[config.mk]
export PLATFORM = asap7
export DESIGN_NAME = logic_inhibit_pipe
export DESIGN_NICKNAME = d
export VERILOG_FILES = /design/src/rtl/logic_inhibit_pipe.sv
export SDC_FILE = /design/constraint.sdc
export NUM_CORES = 1
export LEC_CHECK = 0
export BUFFER_PORTS_ARGS = -buffer_cell BUFx2_ASAP7_75t_R
export CORE_ASPECT_RATIO = 2
export CORE_MARGIN = 1.5
export CORE_UTILIZATION = 55
export CORNER = BC
export CTS_CLUSTER_DIAMETER = 10
export DETAILED_ROUTE_END_ITERATION = 10
export PLACE_DENSITY = 0.86
export SLEW_MARGIN = 30
export SYNTH_ARGS = -nofsm -noshare
export SYNTH_HDL_FRONTEND = slang
export SYNTH_SLANG_ARGS = --single-unit
[constraint.sdc]
# times in ps, capacitances in fF
create_clock -name clk -period 200 [get_ports clk]
set_clock_uncertainty 15 [all_clocks]
set_input_delay 10 -clock clk [delete_from_list [all_inputs] [get_ports clk]]
set_output_delay 10 -clock clk [all_outputs]
set_load 5 [all_outputs]
[src/rtl/logic_inhibit_pipe.sv]
// logic_inhibit_pipe: bitwise inhibit/implication unit with a 2-entry
// in-order result buffer and valid/ready handshakes on both sides.
// Optional feature macro: INHIBIT_POPCOUNT_EN adds the saturating
// ones_total counter of 1-bits delivered on completed pops.
module logic_inhibit_pipe #(
  parameter int WIDTH = 8
) (
  input  logic             clk,
  input  logic             rst_n,
  input  logic             in_valid,
  output logic             in_ready,
  input  logic [WIDTH-1:0] a,
  input  logic [WIDTH-1:0] b,
  input  logic [1:0]       op,
  output logic             out_valid,
  input  logic             out_ready,
  output logic [WIDTH-1:0] s,
  output logic             zero
`ifdef INHIBIT_POPCOUNT_EN
  ,
  output logic [15:0]      ones_total
`endif
);

  typedef enum logic [1:0] {
    ST_EMPTY = 2'd0,
    ST_ONE   = 2'd1,
    ST_FULL  = 2'd2
  } state_t;

  state_t           r_state;
  state_t           w_next;
  logic             r_live;   // low until the first edge after reset release
  logic [WIDTH-1:0] r_head;
  logic [WIDTH-1:0] r_tail;
  logic [WIDTH-1:0] w_res;
  logic             w_push;
  logic             w_pop;

  // Bitwise function selected by op.
  function automatic logic [WIDTH-1:0] f_logic(
    input logic [WIDTH-1:0] fa,
    input logic [WIDTH-1:0] fb,
    input logic [1:0]       fop
  );
    logic [WIDTH-1:0] r;
    case (fop)
      2'b00:   r = ~fa & fb;
      2'b01:   r = fa & ~fb;
      2'b10:   r = ~fa | fb;
      2'b11:   r = ~(fa ^ fb);
      default: r = {WIDTH{1'b0}};
    endcase
    return r;
  endfunction

  assign w_res  = f_logic(a, b, op);
  assign w_push = in_valid & in_ready;
  assign w_pop  = out_valid & out_ready;

  // Handshake flags and result outputs decoded from registered state only.
  always_comb begin
    in_ready  = 1'b0;
    out_valid = 1'b0;
    case (r_state)
      ST_EMPTY: begin
        in_ready  = r_live;
        out_valid = 1'b0;
      end
      ST_ONE: begin
        in_ready  = r_live;
        out_valid = 1'b1;
      end
      ST_FULL: begin
        in_ready  = 1'b0;
        out_valid = 1'b1;
      end
      default: begin
        in_ready  = 1'b0;
        out_valid = 1'b0;
      end
    endcase
    if (out_valid) begin
      s    = r_head;
      zero = (r_head == {WIDTH{1'b0}});
    end else begin
      s    = {WIDTH{1'b0}};
      zero = 1'b0;
    end
  end

  // Next-state logic for the occupancy FSM.
  always_comb begin
    w_next = r_state;
    case (r_state)
      ST_EMPTY: begin
        if (w_push) w_next = ST_ONE;
        else        w_next = ST_EMPTY;
      end
      ST_ONE: begin
        if (w_push && !w_pop)      w_next = ST_FULL;
        else if (!w_push && w_pop) w_next = ST_EMPTY;
        else                       w_next = ST_ONE;
      end
      ST_FULL: begin
        if (w_pop) w_next = ST_ONE;
        else       w_next = ST_FULL;
      end
      default: w_next = ST_EMPTY;
    endcase
  end

  // State register plus the post-reset enable flag.
  always_ff @(posedge clk or negedge rst_n) begin
    if (!rst_n) begin
      r_state <= ST_EMPTY;
      r_live  <= 1'b0;
    end else begin
      r_state <= w_next;
      r_live  <= 1'b1;
    end
  end

  // Result storage: head is presented on s, tail waits behind it.
  always_ff @(posedge clk or negedge rst_n) begin
    if (!rst_n) begin
      r_head <= {WIDTH{1'b0}};
      r_tail <= {WIDTH{1'b0}};
    end else begin
      case (r_state)
        ST_EMPTY: begin
          if (w_push) r_head <= w_res;
        end
        ST_ONE: begin
          if (w_push && w_pop)  r_head <= w_res;
          else if (w_push)      r_tail <= w_res;
        end
        ST_FULL: begin
          if (w_pop) r_head <= r_tail;
        end
        default: begin
          r_head <= r_head;
        end
      endcase
    end
  end

`ifdef INHIBIT_POPCOUNT_EN
  logic [15:0] r_ones;
  logic [16:0] w_sum;

  // Number of set bits in a result word.
  function automatic logic [5:0] f_popcount(input logic [WIDTH-1:0] v);
    logic [5:0] c;
    c = 6'd0;
    for (int i = 0; i < WIDTH; i++) begin
      c = c + {5'd0, v[i]};
    end
    return c;
  endfunction

  assign w_sum      = {1'b0, r_ones} + {11'd0, f_popcount(r_head)};
  assign ones_total = r_ones;

  // Saturating accumulation of 1-bits on each completed pop.
  always_ff @(posedge clk or negedge rst_n) begin
    if (!rst_n) begin
      r_ones <= 16'h0000;
    end else if (w_pop) begin
      if (w_sum[16]) r_ones <= 16'hFFFF;
      else           r_ones <= w_sum[15:0];
    end else begin
      r_ones <= r_ones;
    end
  end
`endif

endmodule
==> summary.txt, run 1 <==
Routing
  – Routed Antenna Nets: 0
  – Vias/cell: 5.966
  – Iter 0 DRT Violations: 22
  – WL per Instance: 1.534 um
  – Via count: 1742
  – Drc violations: 0
  – Number of iterations in the first detailed-routing pass: 2
  – Drt total wl: 448 um

Global routing
  – Vias in the first global route: 1701
  – GRT Util Overall: about 6.7%
  – First-pass GRT wire length: 753 um
  – Largest net degree at the start of global routing: 25
  – Total gr overflow: 0

Yosys
  – Top-count cell post-synth: INVx1
  – Synth Flop Type: DFFASRHQNx1
  – Commonest cells post-synth: INVx1 (21), DFFASRHQNx1 (19), OR3x1 (16), AND4x1 (10), XNOR2x2 (10)
  – Synth area leader: DFFASRHQNx1
  – YS warnings: 1
  – Register area share after synthesis: between 30% and 40%
  – Post-synthesis register bit count: 19
  – Area contributors post-synth: DFFASRHQNx1 (35%), XNOR2x2 (7.7%), OR3x1 (6.7%)
  – Synth top area share: 34.64%
  – Mean Syn Cell Area: 0.1333 um2
  – Ys async rst share: between 90% and 100%
  – Syn Std Cell Area: 20.79 um2
  – Cell count after synthesis: 156
  – Synth cell types: 27

Critical path
  – R2R Path Start: r_state[1]
  – Maximum fanout along the worst path: 2
  – Critical Path Source: r_state[1]
  – RR Endpoint: r_head[7]
  – CP Capture Point: zero
  – Kind of critical path: reg -> out
  – Crit end category: primary output
  – Arr. time, crit path: 179 ps
  – Worst Reg-to-Reg Cells: 6
  – Startpoint types: flop
  – Reg2Reg Setup Slack: between 4 and 5 ps
  – Worst Path Required: around 180 ps

Power and ir drop
  – PwrDens: 20720 nW/um2
  – Clock network power share: 17.7%
  – Pint: 0.0003571 W
  – Worst VDD drop: 8678 uV
  – Total power: 0.0005724 W
  – Sw Ratio: 37.62%
  – Part of the power in registers: 40.8%
  – P_sw: between 0.0002 and 0.00025 W
  – Leakage: 14.37 nW
  – Logic pwr share: 41.6%

Cells and area
  – Share of layout cells above drive strength 1: between 30 and 40%
  – Antenna cells: 0
  – Layout area overhead: 32.89%
  – Final core occ: 76.41%
  – Final Non-Filler Cells: 292
  – Number of nets in the layout: 253
  – Final instance area: ~28 um2

STA
  – Hold Slack: -0.4080 ps
  – Post-route setup slack: -4.456 ps
  – Achievable Freq: 4891 MHz
  – Final setup viols: 1
  – Worst Tran Pin Value: 86.18 ps
  – Max-slew headroom: 73.07%
  – Slew Limit Fails: 0
  – RSZ-0062 raised after global routing: yes
  – Final Cycle Share: 102.2%
  – Final Critical Period: between 200 and 250 ps
  – Final hold violation count: 3

Placed design
  – HPWL after DPL: 356.1 um
  – Area post-placement: around 25 um2
  – Placed cell count: 263
  – Port Buffer Count: 32
  – GP Congestion: around 0.53

Floorplan
  – Starting Density: 57.50%
  – Die Span X: 7.347 um
  – Rows: 31
  – Core outline area: 36.16 um2
  – Die Y: 11.69 um
  – Ports: 33
  – Die area: roughly 86 um2

Job
  – Max Cap Violations: 0

Clock tree
  – CTS clock-pin slew for the worst setup and hold paths: 26 ps
  – Clk root buf: BUFx2
  – H-tree levels: 1
  – Num CTS Buffers: 3
  – Worst-case clock buffer depth: 2
  – Clk Latency, worst-skew pair: 34 ps
  – Clock net sink count: 19
  – CTS tree: done

Outcome
  – Violated checks: hold timing, setup timing
  – Outcome: finished, violations left

Hold path
  – Hold Crit Class: in -> reg
-- cell usage in the layout (no fill, tap or decap), types with 2 or more instances in the layout --
| master | count |
|---|---|
| AOI21x1 | 8 |
| AO32x1 | 8 |
| NAND2x1 | 8 |
| AO21x1 | 2 |
| BUFx6f | 2 |
| XNOR2x2 | 10 |
| NOR2x1 | 8 |
| AOI22x1 | 8 |
| AND2x2 | 3 |
| AND3x2 | 2 |
| BUFx2 | 55 |
| TIEHIx1 | 20 |
| BUFx3 | 6 |
| OAI21x1 | 8 |
| OR4x1 | 8 |
| INVx1 | 21 |
| DFFASRHQNx1 | 19 |
| AND4x1 | 10 |
| OR3x1 | 16 |
-- logic make-up after synthesis --
logic type             Yosys count  synth area share [%]
buffers and inverters           32                 9.467
AND/OR/NAND/NOR                 60                 28.05
other                            1                0.2104
XOR/XNOR                        10                 7.714
flip-flops                      19                 34.64
AO/OA/AOI/OAI                   34                 19.92
-- critical path: stages (launching register included) --
cell and delay (ps):
DFFASRHQNx1 48, XNOR2x2 33, INVx5 6, AND4x1 21, AND3x2 22, BUFx6f 14
-- area by class of cell --
type	instances	area, um2
clock buffer	4	0.4520
tie	20	0.8748
inverter	23	1.079
timing repair buffer	60	4.607
multi-input combinational	104	11.61
sequential	19	7.203
tap	62	1.808
fill	181	8.529
-- power groups by stage --
stage | Clock (W) | Combinational, W | Sequential (W)
after global placement | 0 | 0.000215 | 0.000238
after CTS | 0.0000999 | 0.000236 | 0.000233
final | 0.000101 | 0.000238 | 0.000233
after detailed placement | 0 | 0.000220 | 0.000240
after floorplan | 0 | 0.000178 | 0.000233
after global routing | 0.000103 | 0.000248 | 0.000236
-- routing by layer --
metal / GRT usage, % / vias up / wire, um
M4: 2.571 / 13 / 43
M2: 12.77 / 940 / 139
M3: 14.90 / 108 / 250
M7: 0 / - / 0
M1: - / 681 / -
M5: 1.854 / 0 / 13
M6: 0 / 0 / 0
-- metrics by stage --
| step | TNS [ps] | setup slack (ps) |
|---|---|---|
| after floorplan | 0 | 15.47 |
| after global placement | 0 | 10.57 |
| after detailed placement | 0 | 7.340 |
| after CTS | -3.623 | -3.623 |
| after global routing | -9.102 | -9.102 |
| final | -4.456 | -4.456 |
-- sequential cells by signal, summed over array words and instances (netlist names) --
name and count:
r_live 1, r_tail 8, r_head 8, r_state 2
-- repair_timing --
action                     CTS  global route
cloned                       0             0
resized for setup            3             2
setup buffers                2             2
hold endpoints to repair    31             0
pin swaps                    1             3
setup endpoints to repair    9            13
hold buffers                21             0
-- how the worst min path moves through the flow --
stage | from | endpoint | slack, ps | depth (start not counted)
floorplan | rst_n | r_head[0] | -22 | 0
global placement | rst_n | r_tail[5] | 4 | 1
detailed placement | rst_n | r_tail[5] | 4 | 1
CTS | b[0] | r_head[0] | 0.4 | 4
global route | b[0] | r_tail[0] | 0.5 | 4
finish | in_valid | r_tail[0] | -0.4 | 4
Note: power is estimated with default switching activity, not from simulation.
==> inputs of run 2 (changes only) <==
Settings changed: CELL_PAD_IN_SITES_DETAIL_PLACEMENT set to 0, CELL_PAD_IN_SITES_GLOBAL_PLACEMENT set to 1, CORE_UTILIZATION 55 to 43, PLACE_DENSITY 0.86 to 0.85.
==> run 2 against run 1 <==
Effect of this change: the flow still finishes with violations (hold timing, setup timing); critical path depth stayed put; sequential share of layout area shrank 0.11 points; power is 5.0% lower; first-iteration DRC count grew 41%; die area is 18% higher; routed wire length is 0.67% higher; combinational power about the same; final cell count grew 3.1%; clock power fell by 29%; fmax increased by 0.80%; worst setup slack improved by 1.6 ps; critical endpoint unchanged; largest cell class unchanged; largest power group unchanged.
==> summary.txt, run 2 (same netlist as run 1, synthesis figures left out) <==
Outcome
  – Outcome: finished, violations left
  – Violated checks: hold timing, setup timing

Clock tree
  – H-tree levels: 1 (unchanged)
  – CTS clock-pin slew for the worst setup and hold paths: 24 ps (-2 ps)
  – Clk root buf: BUFx2
  – Clock net sink count: 19 (unchanged)
  – Num CTS Buffers: 3 (unchanged)
  – Worst-case clock buffer depth: 2 (unchanged)
  – Clk Latency, worst-skew pair: 34 ps (about the same)
  – CTS tree: done

Cells and area
  – Share of layout cells above drive strength 1: 36.80% (-0.59 points)
  – Multi-input gate area: 11.58 um2 (-0.25%)
  – Top Registers: r_head: 8 flops, r_tail: 8 flops, r_state: 2 flops
  – Most common cell after layout, fill and taps aside: BUFx2
  – Antenna cells: 0 (unchanged)
  – Reg area: 7.203 um2 (unchanged)
  – Most frequent cells in the layout: BUFx2 (57), INVx1 (21), TIEHIx1 (20), DFFASRHQNx1 (19), OR3x1 (16)
  – Number of nets in the layout: 254 (+0.40%)
  – Layout area overhead: 33.45%
  – Final core occ: 60.41% (-16 points)
  – Layout fillers: 263 (+45%)

Critical path
  – Critical path's slowest cell: DFFASRHQNx1
  – Critical Path, Cell by Cell: XNOR2x2, INVx5, AND4x1, AND3x2, BUFx6f
  – Reg2Reg Setup Slack: 9 ps (+5 ps)
  – Startpoint types: flop
  – Worst Path Required: 175 ps (about the same)
  – Delay-heaviest family, CP: flip-flops
  – CP Capture Point: zero
  – Kind of critical path: reg -> out
  – Critical Path Source: r_state[1]
  – Crit end category: primary output
  – R2R Path Start: r_state[1]
  – Arr. time, crit path: 178 ps (-2 ps)
  – Crit-path max cell delay: 48 ps (about the same)
  – Buf/Inv on CP: 2 (unchanged)
  – WP depth: 5 (unchanged)
  – RR Endpoint: r_head[3]
  – Maximum fanout along the worst path: 2 (unchanged)
  – Worst Reg-to-Reg Cells: 7 (+1)

Routing
  – Number of iterations in the first detailed-routing pass: 4 (+2)
  – WL per Instance: 1.498 um (-2.3%)
  – Iter 0 DRT Violations: 31 (+41%)
  – Drc violations: 0 (unchanged)
  – Vias/cell: 5.708 (-4.3%)
  – Drt total wl: 451 um (+0.67%)
  – Routed Antenna Nets: 0 (unchanged)
  – Via count: 1718 (-1.4%)

Placed design
  – GP Congestion: 0.5453 (+3.8%)
  – HPWL after DPL: 366.7 um (+3.0%)
  – Port Buffer Count: 32 (unchanged)

Global routing
  – Vias in the first global route: 1739 (+2.2%)
  – First-pass GRT wire length: 762 um (+1.2%)
  – GRT Util Overall: 5.749% (-0.92 points)
  – Largest net degree at the start of global routing: 25 (unchanged)
  – Total gr overflow: 0 (unchanged)

STA
  – Final hold violation count: 2 (-1)
  – Hold Slack: -0.6050 ps (-0.1970 ps)
  – Max-slew headroom: 72.57% (-0.50 points)
  – Slew Limit Fails: 0 (unchanged)
  – Final Critical Period: 202.8 ps (-1.627 ps)
  – Final setup viols: 1 (unchanged)
  – Post-route setup slack: -2.829 ps (+1.627 ps)
  – RSZ-0062 raised after global routing: yes
  – Worst Tran Pin Value: 87.76 ps (+1.587 ps)
  – Achievable Freq: 4930 MHz (+0.80%)
  – Final Cycle Share: 101.4% (-0.81 points)

Floorplan
  – Ports: 33 (unchanged)
  – Starting Density: 45.27% (-12 points)
  – Die area: 101.6 um2 (+18%)
  – Core outline area: 45.93 um2 (+27%)
  – Die Span X: 7.916 um (+7.7%)
  – Rows: 35 (+13%)
  – Die Y: 12.83 um (+9.7%)

Power and ir drop
  – PwrDens: 19610 nW/um2 (-5.4%)
  – Worst VDD drop: 6160 uV (-29%)
  – Part of the power in registers: 42.7% (+1.9 points)
  – Pint: 0.0003324 W (-6.9%)
  – P_sw: 0.0002116 W (-1.7%)
  – Total power: 0.0005440 W (-5.0%)
  – Clock network power share: 13.1% (-4.6 points)
  – Sw Ratio: 38.90% (+1.3 points)
  – Leakage: 14.28 nW (-0.60%)
  – Logic pwr share: 44.1% (+2.5 points)

Hold path
  – Hold Crit Class: in -> async

Job
  – Max Cap Violations: 0 (unchanged)
-- run 2: cell types whose count changed in the layout (fill, tap and decap cells not counted), sizes merged --
cell	before	now
BUF	64	65
-- run 2: worst min-delay path, delay by kind of cell --
| family | cells | cell delay (ps) |
|---|---|---|
| buf+inv | 4 | 65 |
-- run 2: cell type report --
| cell class | count | share of cell area, % |
|---|---|---|
| repair buffers | 61 | 16.87 |
| inverters | 23 | 3.889 |
| tie cells | 20 | 3.153 |
| well taps | 70 | 7.357 |
| clock buffers | 4 | 1.051 |
| multi-input cells | 104 | 41.72 |
| flip-flops and latches | 19 | 25.96 |
-- run 2: power groups by stage --
stage	combinational [W]	clock (W)	sequential, W
2_1_floorplan	0.000178	0	0.000233
3_3_place_gp	0.000219	0	0.000237
3_5_place_dp	0.000223	0	0.000238
4_1_cts	0.000240	0.0000710	0.000233
5_1_grt	0.000252	0.0000762	0.000236
6_report	0.000240	0.0000714	0.000233
-- run 2: per-layer routing --
layer  routed length, um  vias to the layer above  global-route usage, %
M7                     0                        -                      0
M4                    39                       17                  1.775
M3                   250                       92                  13.10
M2                   143                      926                  10.62
M5                    17                        0                  2.069
M6                     0                        0                      0
M1                     -                      683                      -
-- run 2: timing repair --
item / CTS / global route
gates cloned: 0 / 0
pin swaps: 1 / 0
setup endpoints to repair: 1 / 1
hold endpoints to repair: 29 / 3
gates resized for setup: 3 / 0
hold buffers: 19 / 3
setup buffers: 2 / 0
-- run 2: worst min-delay path by stage --
stage,to,cells after the start
floorplan,r_head[0],0
global placement,r_tail[4],1
detailed placement,r_tail[3],1
CTS,r_head[0],4
global route,r_head[0],4
finish,r_tail[4],4
-- run 2: stage by stage --
step / hold slack [ps] / instances / setup WS [ps] / TNS [ps] / cell area, um2
final: -0.6050 / 301 / -2.829 / -2.829 / 27.75
after global routing: 0.3857 / 301 / -8.809 / -8.809 / 27.75
after CTS: 0.02354 / 298 / -3.385 / -3.385 / 27.53
after detailed placement: 3.950 / 273 / 20.67 / 0 / 25.60
after global placement: 3.352 / 273 / 24.06 / 0 / 25.60
after floorplan: -21.90 / 175 / 15.47 / 0 / 21.62
==> inputs of run 3 (changes only) <==
Settings changed: CORE_UTILIZATION 43 to 35, PLACE_DENSITY 0.85 to 0.73.
==> run 3 against run 2 <==
Effect of this change: the run still ends with hold timing, setup timing unresolved; final area increased by 1.2%; first-iteration DRC count unchanged; register-to-register slack about the same; utilization fell by 11 points; critical endpoint unchanged; hold slack better by 0.31 ps; clock power is essentially flat; routed wire length increased by 0.67%; largest power group unchanged; power fell by 0.42%; via count shrank 3.5%; final cell count rose by 3.3%.
==> summary.txt, run 3 (same netlist as run 1, synthesis figures left out) <==
Outcome
  – Outcome: finished, violations left
  – Violated checks: hold timing, setup timing

Power and ir drop
  – Logic pwr share: 43.8% (-0.3 points)
  – PwrDens: 19290 nW/um2 (-1.6%)
  – Worst VDD drop: 9407 uV (+53%)
  – P_sw: 0.0002105 W (-0.54%)
  – Sw Ratio: 38.85% (-0.045 points)
  – Clock network power share: 13.2% (about the same)
  – Leakage: 14.31 nW (+0.21%)
  – Part of the power in registers: 43.0% (+0.3 points)
  – Pint: 0.0003312 W (-0.35%)

Job
  – Max Cap Violations: 0 (unchanged)

Clock tree
  – Worst-case clock buffer depth: 2 (unchanged)
  – Clock net sink count: 19 (unchanged)
  – CTS clock-pin slew for the worst setup and hold paths: 24 ps (about the same)
  – Num CTS Buffers: 3 (unchanged)
  – CTS tree: done
  – Clk root buf: BUFx2
  – H-tree levels: 1 (unchanged)
  – Clk Latency, worst-skew pair: 34 ps (about the same)

Placed design
  – HPWL after DPL: 358.7 um (-2.2%)
  – Placed cell count: 282 (+3.3%)
  – GP Congestion: 0.5023 (-7.9%)
  – Port Buffer Count: 32 (unchanged)
  – Pre-CTS WS: 20.72 ps (+0.05300 ps)

Global routing
  – GRT Util Overall: 4.909% (-0.84 points)
  – Grt M3 use: 11.38% (-1.7 points)
  – Grt M2 use: 9.005% (-1.6 points)
  – Total gr overflow: 0 (unchanged)
  – GR Util M4: 1.509% (-0.27 points)
  – Vias in the first global route: 1714 (-1.4%)
  – First-pass GRT wire length: 759 um (-0.39%)
  – Layer with the highest usage: M3
  – Largest net degree at the start of global routing: 25 (unchanged)

Routing
  – Vias/cell: 5.331 (-6.6%)
  – Number of iterations in the first detailed-routing pass: 2 (-2)
  – Iter 0 DRT Violations: 31 (unchanged)
  – Routed Antenna Nets: 0 (unchanged)
  – Drt total wl: 454 um (+0.67%)
  – Via count: 1658 (-3.5%)
  – Drc violations: 0 (unchanged)
  – WL per Instance: 1.460 um (-2.6%)
  – Routed M4 length: 35 um (-10%)
  – M3 routed WL: 248 um (-0.80%)
  – M2 Wirelength: 155 um (+8.4%)

STA
  – RSZ-0062 raised after global routing: yes
  – Worst Tran Pin Value: 87.21 ps (-0.5554 ps)
  – Hold Slack: -0.2942 ps (+0.3108 ps)
  – Slew Limit Fails: 0 (unchanged)
  – Setup TNS: -4.691 ps (-1.862 ps)
  – Post-route setup slack: -4.691 ps (-1.862 ps)
  – Max-slew headroom: 72.75% (+0.17 points)
  – Final hold violation count: 2 (unchanged)
  – Final Critical Period: 204.7 ps (+1.862 ps)
  – Final Cycle Share: 102.3% (+0.93 points)
  – Achievable Freq: 4885 MHz (-0.91%)
  – Final setup viols: 1 (unchanged)

Critical path
  – Startpoint types: flop
  – Crit end category: primary output
  – Reg2Reg Setup Slack: 9 ps (about the same)
  – Kind of critical path: reg -> out
  – Arr. time, crit path: 180 ps (+2 ps)
  – Maximum fanout along the worst path: 2 (unchanged)
  – Worst Path Required: 175 ps (about the same)

Floorplan
  – Core outline area: 56.86 um2 (+24%)
  – Rows: 39 (+11%)
  – Ports: 33 (unchanged)
  – Die Span X: 8.449 um (+6.7%)
  – Die area: 117.4 um2 (+16%)
  – Die Y: 13.90 um (+8.3%)
  – Starting Density: 36.56% (-8.7 points)

Cells and area
  – Reg area: 7.203 um2 (unchanged)
  – Final core occ: 49.38% (-11 points)
  – Layout area overhead: 35.06%
  – Final Non-Filler Cells: 311 (+3.3%)
  – Share of layout cells above drive strength 1: 37.34% (+0.54 points)
  – Top Registers: r_head: 8 flops, r_tail: 8 flops, r_state: 2 flops
  – Most frequent cells in the layout: BUFx2 (58), INVx1 (21), TIEHIx1 (20), DFFASRHQNx1 (19), OR3x1 (16)
  – Antenna cells: 0 (unchanged)
  – Multi-input gate area: 11.58 um2 (unchanged)
  – Most common cell after layout, fill and taps aside: BUFx2
  – Number of nets in the layout: 256 (+0.79%)
  – Layout fillers: 336 (+28%)

Hold path
  – Hold Crit Class: in -> async
run 3: metrics by stage:
| stage | area [um2] | power, W |
|---|---|---|
| 6_report | 28.08 | 0.0005417 |
| 5_1_grt | 28.08 | 0.0005626 |
| 4_1_cts | 28.08 | 0.0005460 |
| 3_5_place_dp | 25.86 | 0.0004620 |
| 3_3_place_gp | 25.86 | 0.0004604 |
| 2_1_floorplan | 21.62 | 0.0004111 |
run 3: worst paths after layout:
check | cells past startpoint | startpoint | endpoint
worst max-delay path | 5 | r_state[1] | zero
worst min-delay path | 4 | rst_n | r_live
worst max register to register | 6 | r_state[1] | r_head[1]
worst min register to register | 1 | r_tail[2] | r_tail[2]
max in group asynchronous | 4 | rst_n | r_tail[2]
min in group clk | 4 | b[7] | r_tail[7]
run 3: cell type report:
type / count / share of cell area (%)
inverters: 23 / 3.842
clock buffers: 4 / 1.038
well taps: 78 / 8.100
multi-input cells: 104 / 41.23
tie cells: 20 / 3.115
repair buffers: 63 / 17.03
flip-flops and latches: 19 / 25.65
run 3: layer usage:
layer	vias up	part of all wire [%]
M1	687	-
M2	879	34
M3	74	55
M4	16	7.7
M5	2	3.1
M6	0	0
M7	-	0
run 3: power by group through the flow:
stage,logic [W],clock network (W),registers (W)
final,0.000237,0.0000713,0.000233
after CTS,0.000240,0.0000726,0.000233
after global placement,0.000222,0,0.000238
after floorplan,0.000178,0,0.000233
after detailed placement,0.000223,0,0.000239
after global routing,0.000250,0.0000759,0.000237
run 3: repair_timing:
item                       CTS  global route
setup endpoints to repair    1             1
hold buffers                23             0
resized for setup            3             0
setup buffers                2             0
pin swaps                    1             1
hold endpoints to repair    34             0
run 3: worst max-delay path, stage by stage (launching register included):
cell         delay (ps)
DFFASRHQNx1          47
XNOR2x2              33
INVx5                 6
AND4x1               21
AND3x2               22
BUFx6f               14
